<file path="src/rtl/screen_scan.sv">
// screen_scan: responder end of the draw-primitive screen interface.
//
// Accepts a rectangle request from a draw engine and walks it in raster order
// (x inner, y outer). Each pixel takes two cycles:
//   READ  - the pixel coordinate and framebuffer read address are presented.
//   WRITE - the framebuffer colour (1-cycle RAM latency) is shown to the initiator
//           as old_screen_colour. The initiator's combinational new_screen_colour
//           is written back to the framebuffer and mirrored to the VGA plot port.
// Pixels outside the visible screen still use their two cycles. They are never
// read or written, and they show colour 0.
//
// Ports:
//   clock, reset         single clock, asynchronous active-low reset
//   screen_start         request strobe, sampled only in IDLE
//   screen_{x,y}_min     rectangle origin
//   screen_{x,y}_range   rectangle size in pixels (0 in either means no pixels)
//   new_screen_colour    colour for the current pixel, combinational from the initiator
//   screen_x, screen_y   current pixel coordinate (READ and WRITE only)
//   old_screen_colour    framebuffer colour at the current pixel (WRITE only)
//   screen_done          one-cycle completion pulse
//   busy                 high from the cycle after acceptance through the DONE cycle
//   fb_rd_addr/fb_rd_data   synchronous-read framebuffer port
//   fb_wr_en/addr/data      framebuffer write port
//   vga_plot/x/y/colour     VGA adapter plot port, a mirror of the framebuffer write

module screen_scan #(
  parameter int unsigned WIDTH         = 8,
  parameter int unsigned COLOUR_WIDTH  = 3,
  parameter int unsigned SCREEN_SIZE_X = 160,
  parameter int unsigned SCREEN_SIZE_Y = 120,
  parameter int unsigned ADDR_WIDTH    = 15
) (
  input  logic                    clock,
  input  logic                    reset,
  input  logic                    screen_start,
  input  logic [COLOUR_WIDTH-1:0] new_screen_colour,
  input  logic [WIDTH-1:0]        screen_x_min,
  input  logic [WIDTH-1:0]        screen_y_min,
  input  logic [WIDTH-1:0]        screen_x_range,
  input  logic [WIDTH-1:0]        screen_y_range,
  output logic [WIDTH-1:0]        screen_x,
  output logic [WIDTH-1:0]        screen_y,
  output logic [COLOUR_WIDTH-1:0] old_screen_colour,
  output logic                    screen_done,
  output logic                    busy,
  output logic [ADDR_WIDTH-1:0]   fb_rd_addr,
  input  logic [COLOUR_WIDTH-1:0] fb_rd_data,
  output logic                    fb_wr_en,
  output logic [ADDR_WIDTH-1:0]   fb_wr_addr,
  output logic [COLOUR_WIDTH-1:0] fb_wr_data,
  output logic                    vga_plot,
  output logic [WIDTH-1:0]        vga_x,
  output logic [WIDTH-1:0]        vga_y,
  output logic [COLOUR_WIDTH-1:0] vga_colour
);

  typedef enum logic [1:0] {
    StIdle,
    StRead,
    StWrite,
    StDone
  } state_e;

  localparam logic [WIDTH:0] CoordOne = (WIDTH + 1)'(1);

  state_e state_q;

  // The counters carry one extra bit so that a rectangle reaching past 2^WIDTH
  // clips instead of wrapping back onto the visible screen.
  logic [WIDTH:0] cx_q;
  logic [WIDTH:0] cy_q;
  logic [WIDTH:0] x_min_q;
  logic [WIDTH:0] x_last_q;
  logic [WIDTH:0] y_last_q;

  // Coordinates of the last column and row. These only matter when both ranges
  // are non-zero, so the subtraction cannot underflow where it is used.
  logic [WIDTH:0] x_last_in;
  logic [WIDTH:0] y_last_in;

  assign x_last_in = {1'b0, screen_x_min} + {1'b0, screen_x_range} - CoordOne;
  assign y_last_in = {1'b0, screen_y_min} + {1'b0, screen_y_range} - CoordOne;

  logic                  in_bounds;
  logic [ADDR_WIDTH-1:0] pix_addr;

  assign in_bounds = (32'(cx_q) < SCREEN_SIZE_X) && (32'(cy_q) < SCREEN_SIZE_Y);

  // Only used when in_bounds, so the product always fits in ADDR_WIDTH.
  assign pix_addr = ADDR_WIDTH'(cy_q) * ADDR_WIDTH'(SCREEN_SIZE_X) + ADDR_WIDTH'(cx_q);

  // Scan sequencer.
  always_ff @(posedge clock or negedge reset) begin
    if (!reset) begin
      state_q  <= StIdle;
      cx_q     <= '0;
      cy_q     <= '0;
      x_min_q  <= '0;
      x_last_q <= '0;
      y_last_q <= '0;
    end else begin
      case (state_q)
        StIdle: begin
          if (screen_start) begin
            x_min_q  <= {1'b0, screen_x_min};
            x_last_q <= x_last_in;
            y_last_q <= y_last_in;
            cx_q     <= {1'b0, screen_x_min};
            cy_q     <= {1'b0, screen_y_min};
            if (screen_x_range == '0 || screen_y_range == '0) begin
              state_q <= StDone;
            end else begin
              state_q <= StRead;
            end
          end
        end
        StRead: begin
          state_q <= StWrite;
        end
        StWrite: begin
          if (cx_q == x_last_q) begin
            if (cy_q == y_last_q) begin
              state_q <= StDone;
            end else begin
              cx_q    <= x_min_q;
              cy_q    <= cy_q + CoordOne;
              state_q <= StRead;
            end
          end else begin
            cx_q    <= cx_q + CoordOne;
            state_q <= StRead;
          end
        end
        StDone: begin
          state_q <= StIdle;
        end
        default: begin
          state_q <= StIdle;
        end
      endcase
    end
  end

  // Output decode. Everything comes from registered state, except the two colour
  // paths. Those pass through so that the RAM read data and the initiator's new
  // colour meet in the same WRITE cycle.
  always_comb begin
    screen_x          = '0;
    screen_y          = '0;
    old_screen_colour = '0;
    fb_rd_addr        = '0;
    fb_wr_en          = 1'b0;
    fb_wr_addr        = '0;
    fb_wr_data        = '0;
    vga_plot          = 1'b0;
    vga_x             = '0;
    vga_y             = '0;
    vga_colour        = '0;
    busy              = (state_q != StIdle);
    screen_done       = (state_q == StDone);

    if (state_q == StRead || state_q == StWrite) begin
      screen_x = cx_q[WIDTH-1:0];
      screen_y = cy_q[WIDTH-1:0];
      if (in_bounds) begin
        fb_rd_addr = pix_addr;
      end
    end

    if (state_q == StWrite && in_bounds) begin
      old_screen_colour = fb_rd_data;
      fb_wr_en          = 1'b1;
      fb_wr_addr        = pix_addr;
      fb_wr_data        = new_screen_colour;
      vga_plot          = 1'b1;
      vga_x             = cx_q[WIDTH-1:0];
      vga_y             = cy_q[WIDTH-1:0];
      vga_colour        = new_screen_colour;
    end
  end

endmodule

</file>
<file path="config.mk">
export PLATFORM = asap7
export DESIGN_NAME = screen_scan
export DESIGN_NICKNAME = d
export VERILOG_FILES = /design/src/rtl/screen_scan.sv
export SDC_FILE = /design/constraint.sdc
export NUM_CORES = 1
export LEC_CHECK = 0
export BUFFER_PORTS_ARGS = -buffer_cell BUFx2_ASAP7_75t_R
export CAP_MARGIN = 25
export CORE_MARGIN = 0.75
export CORE_UTILIZATION = 30
export CORNER = BC
export CTS_CLUSTER_SIZE = 30
export DETAILED_ROUTE_END_ITERATION = 7
export PLACE_DENSITY_LB_ADDON = 0.3
export SLEW_MARGIN = 20
export SYNTH_ARGS = -nofsm -noshare
export SYNTH_HDL_FRONTEND = slang
export SYNTH_SLANG_ARGS = --single-unit
</file>
<file path="constraint.sdc">
# times in ps, capacitances in fF
create_clock -name clock -period 965 [get_ports clock]
set_input_delay 144.75 -clock clock [delete_from_list [all_inputs] [get_ports clock]]
set_output_delay 144.75 -clock clock [all_outputs]
set_load 2 [all_outputs]
</file>
==> Word-level counts from Yosys, hierarchy flattened <==
Index checks and enable logic that the tools add are counted.
{ "word_totals": {"regBits": 46, "latch_bits": 0, "ramBits": 0, "mem_bits_ro": 0, "in_bits": 41, "output_inout_bits": 75, "elab_cells": 60, "mem_count": 0} }
{ "op_classes": {"add_sub_neg": 7, "mul": 1, "div": 0, "order_cmp": 2, "n_eq_ne": 9, "n_shift": 0, "muxes": 23, "n_bitwise": 0, "n_reduce_logical": 12} }
{ "op_table": {"columns": ["cell", "count"], "rows": [
  ["$mux 9", 6],
  ["$mux 15", 3],
  ["$pmux 9 s2", 2],
  ["$mux 8", 4],
  ["$add 8x8->9", 2],
  ["$add 9x1->9 const B", 2],
  ["$eq 9x9->1", 2],
  ["$sub 9x1->9 const B", 2],
  ["$logic_not 8->1", 2],
  ["$add 15x9->15", 1],
  ["$mul 9x3->10 const B", 1],
  ["$lt 9x7->1 const B", 1],
  ["$lt 9x8->1 const B", 1],
  ["$mux 2", 4],
  ["$pmux 2 s4", 1],
  ["$mux 3", 2],
  ["$ne 2x2->1 const B", 3],
  ["$eq 2x2->1 const B", 2],
  ["$reduce_and 4->1", 1],
  ["$reduce_bool 2->1", 2],
  ["$ne 3x3->1 const B", 1],
  ["$reduce_and 3->1", 1],
  ["$eq 2x1->1 const B", 1],
  ["$logic_and 1x1->1", 2],
  ["other kinds (4)", 5]
]} }

==> Logic depth before layout (Yosys ltp) <==
{ "depth": {"ltp_word": 5, "depth_mapped": 12, "mapped_depth_nobuf": 12} }

==> Worst setup path after synthesis <==
No wires, ideal clock.
{ "synth_timing": {"path_type": "flip-flop to output port", "from": "register cy_q[0]", "to": "output fb_wr_addr[13]", "arrival_ps": 280.6, "t_required_ps": 820.2, "setup_slack_ps": 539.7, "stages_incl_launch_ff": 12, "n_path_buf": 1, "path_cell_list": "DFFASRHQNx1 BUFx2 NOR2x1 AND2x2 FAx1 NOR2x1 AO22x1 AOI22x1 XNOR2x2 AND4x1 XNOR2x2 AND2x2"} }
{ "synth_via": {"elab_chain_cells": 4, "elab_cells_between_ends": 6, "cone_classes": "1 x add/sub; 1 x mul; 1 x order compare; 1 x mux; 2 x reduce/logical"} }
{ "synth_rtl": {"columns": ["element", "line_no", "rtl"], "rows": [
  ["start: declaration", "71", "logic [WIDTH:0] cy_q;"],
  ["start signal: assignment", "109", "cy_q <= {1'b0, screen_y_min};"],
  ["start signal: assignment", "126", "cy_q <= cy_q + CoordOne;"],
  ["branches (longest 3 deep; another with $add 15x9->15)", null, null],
  ["$mux 15 *", "170", "if (state_q == StWrite && in_bounds) begin"],
  ["end: declaration", "49", "output logic [ADDR_WIDTH-1:0] fb_wr_addr,"]
]} }
Every way passes the cells marked *.

==> Final worst setup path <==
{ "layout_timing": {"from": "register cy_q[3]", "to": "output fb_wr_addr[13]"} }
Same word-level chain as after synthesis.

==> key figures <==
Synth
  • Ys flop type: DFFASRHQNx1
  • YS warnings: 1
  • Synthesized instance count: 547
  • Yosys top cell area share: 25.14%
  • Syn avg cell area: 0.1268 sq um
  • Post-synth ARST share: 100.0%
  • Synth area leader: DFFASRHQNx1
  • Post-Syn Area: 69.36 sq um
  • Post-synthesis sequential area ratio: 25.14%
  • Top cells by area, synth: DFFASRHQNx1 25%, XNOR2x2 11%, NOR2x1 9.1%
  • Count of different cell masters after synthesis: 40
  • Synthesized flop and latch total: 46

Die
  • Die Wd: 16.70 microns
  • Die Y: 16.70 microns
  • Ports: 116
  • Site Rows: 56
  • Die ar.: 279.0 sq um
  • Initial Util: 30.23%
  • Core area: 229.4 sq um

Min path
  • Min-delay worst type: register to register

Worst setup path
  • CP Launch Type: register
  • Crit end category: primary output
  • Crit Path Max Fanout: 14
  • Crit Path Class: register to primary output
  • Worst EP required: 820 ps
  • Crit path DAT: 371 ps
  • Delay-heaviest family, CP: XOR/XNOR gates
  • CP max stage delay: 80 ps
  • Critical path's slowest cell: DFFASRHQNx1
  • CP Buf/Inv Count: 1
  • Worst path cell trace: XOR2x2 > AND2x2 > FAx1 > NOR2x1 > AO22x1 > AOI22x1 > XNOR2x2 > AND4x1 > XNOR2x2 > AND2x2 > BUFx2

Cells and area
  • Area delta synth->final: 14.90%
  • Layout cell share with drive strength beyond 1: 41.14%
  • Commonest non-fill, non-tap cell in the layout: BUFx2
  • Most frequent cells in the layout: 114 x BUFx2, 72 x NOR2x1, 47 x XNOR2x2
  • # fillers: 1183
  • Fin nets: 717
  • # diodes: 0
  • Final Non-Filler Cells: 778

Power
  • Tot Pwr: 856.6 uW
  • Peak supply drop: 5.091 mV
  • Sequential Power Share: 22.4%
  • Switching power: 392.7 uW
  • P per Cell Area: 10750 mW/mm^2
  • Sw Ratio: 45.84%
  • Power share of the clock group: 5.4%
  • Lkg Pwr: 46.08 nW
  • Combinational share of power: 72.1%
  • P_int: 463.9 uW

Drt
  • DRT iter0 DRCs: 149
  • DRT Pass-1 Iters: 4
  • Post-DR wirelength/cell: 1.981 microns
  • Wirelength, routed: 1541 microns
  • Via density per instance: 6.607
  • Antenna Nets Post-Route: 0
  • M3 Wirelength: 631 microns
  • DR vias: 5140
  • DRT M2 WL: 697 microns
  • M4 wire len: 161 microns
  • Post-route DRC: 0

Global route
  • Vias in the first global route: 4549
  • Remaining global-route overflow: 0
  • Largest net degree at the start of global routing: 47
  • Global-route wire length before repair: 2417 microns
  • GRT Total Usage: 6.606%

Placed design
  • Pre-CTS setup slack: 498.1 ps
  • Placer Congestion: 0.5360
  • DP Cell Count: 770
  • IO Port Bufs: 114
  • Dpl hpwl: 1215 microns

CTS
  • Post-CTS resize count: 0
  • Clock transition at path regs: 22 ps
  • Clock Sinks: 46
  • Hold Buf Count CTS: 0
  • H-tree level count: 2
  • CTS Buffer Depth: 2
  • TritonCTS clock tree: done
  • CTS Buf Count: 5
  • Clock root buffer: BUFx4
  • Postcts setup bufs: 0
  • Worst skew pair latency: 45 ps

STA
  • FMAX: 1938 MHz
  • Fin crit period: 516.0 ps
  • Worst-margin pin slew: 162.2 ps
  • Slew HR: 49.31%
  • Crit share post-route: 53.47%
  • Final hold viol count: 0
  • Setup WS post-layout: 449.0 ps
  • RSZ-0062 raised after global routing: false
  • Final Setup Violations: 0
  • Hold slack: 41.35 ps
  • Slew Limit Fails: 0
  • Setup TNS: 0 ps
  • Worst Skew: 3.846 ps

Outcome
  • Run status: finished clean

Job
  • Max-cap violations: 0
routing by layer:
metal,vias up,part of all wire [%],track usage (%)
M5,0,3.2,1.833
M7,-,0,0
M1,1972,-,-
M2,2819,45,17.87
M3,295,41,10.99
M6,0,0,0
M4,54,10,1.947
metrics by stage:
step / util (%) / area (sq um)
global placement: 34.34 / 78.78
finish: 34.74 / 79.69
CTS: 34.74 / 79.69
detailed placement: 34.34 / 78.78
global route: 34.74 / 79.69
floorplan: - / 71.33
kinds of logic (layout without fill, tap and decap cells):
kind of cell	Yosys count	after routing	synth area share, %
AND/OR/NAND/NOR	195	195	25.63
AO/OA/AOI/OAI	118	118	18.63
buffers and inverters	95	169	9.018
XOR/XNOR	72	72	16.71
flip-flops	46	46	25.14
adder cells (fa/ha/maj)	19	19	4.751
other	2	47	0.1261
registers in the layout, indices dropped and copies added (netlist names):
name / flops
state_q: 2
cy_q: 9
x_last_q: 9
x_min_q: 8
y_last_q: 9
cx_q: 9
cell usage after synthesis (11+ instances only):
cell,instances
AND2x2,22
AND3x1,29
AO21x1,44
AOI21x1,11
BUFx2,33
DFFASRHQNx1,46
FAx1,11
INVx1,44
NAND2x1,23
NOR2x1,72
OA211x2,13
OA21x2,19
OR2x2,13
OR3x1,16
XNOR2x2,47
XOR2x2,22
worst paths after layout:
path	cells after the start	slack [ps]	endpoint	start
setup / recovery	11	449	fb_wr_addr[13]	cy_q[3]
hold / removal	1	41	x_last_q[4]	x_last_q[4]
setup reg to reg	7	660	cx_q[0]	cy_q[5]
max in group asynchronous	1	805	cy_q[4]	reset
min in group asynchronous	1	122	x_min_q[0]	reset
hold reg to reg	1	41	x_last_q[4]	x_last_q[4]
area by class of cell:
cell class,instances,area [sq um],area share [%]
clock buffers,6,0.7436,0.9330
clock inverters,2,0.1750,0.2195
inverters,46,2.041,2.561
multi-input cells,404,45.58,57.19
flip-flops and latches,46,17.44,21.88
well taps,112,3.266,4.098
tie cells,47,2.056,2.580
repair buffers,115,8.398,10.54
power by group through the flow:
stage	Sequential (mW)	Combinational [mW]	Clock, mW
3_5_place_dp	0.195	0.621	0
2_1_floorplan	0.148	0.598	0
3_3_place_gp	0.194	0.622	0
6_report	0.192	0.618	0.0464
4_1_cts	0.192	0.622	0.0473
5_1_grt	0.197	0.647	0.0492
worst register-to-register path, stage delays in order (launching register included):
cell and delay [ps]:
DFFASRHQNx1 88, XOR2x2 34, OR4x1 27, OR4x2 40, OAI21x1 36, INVx2 27
OA211x2 30, AO221x1 23
Power figures use the tool's default switching activity.
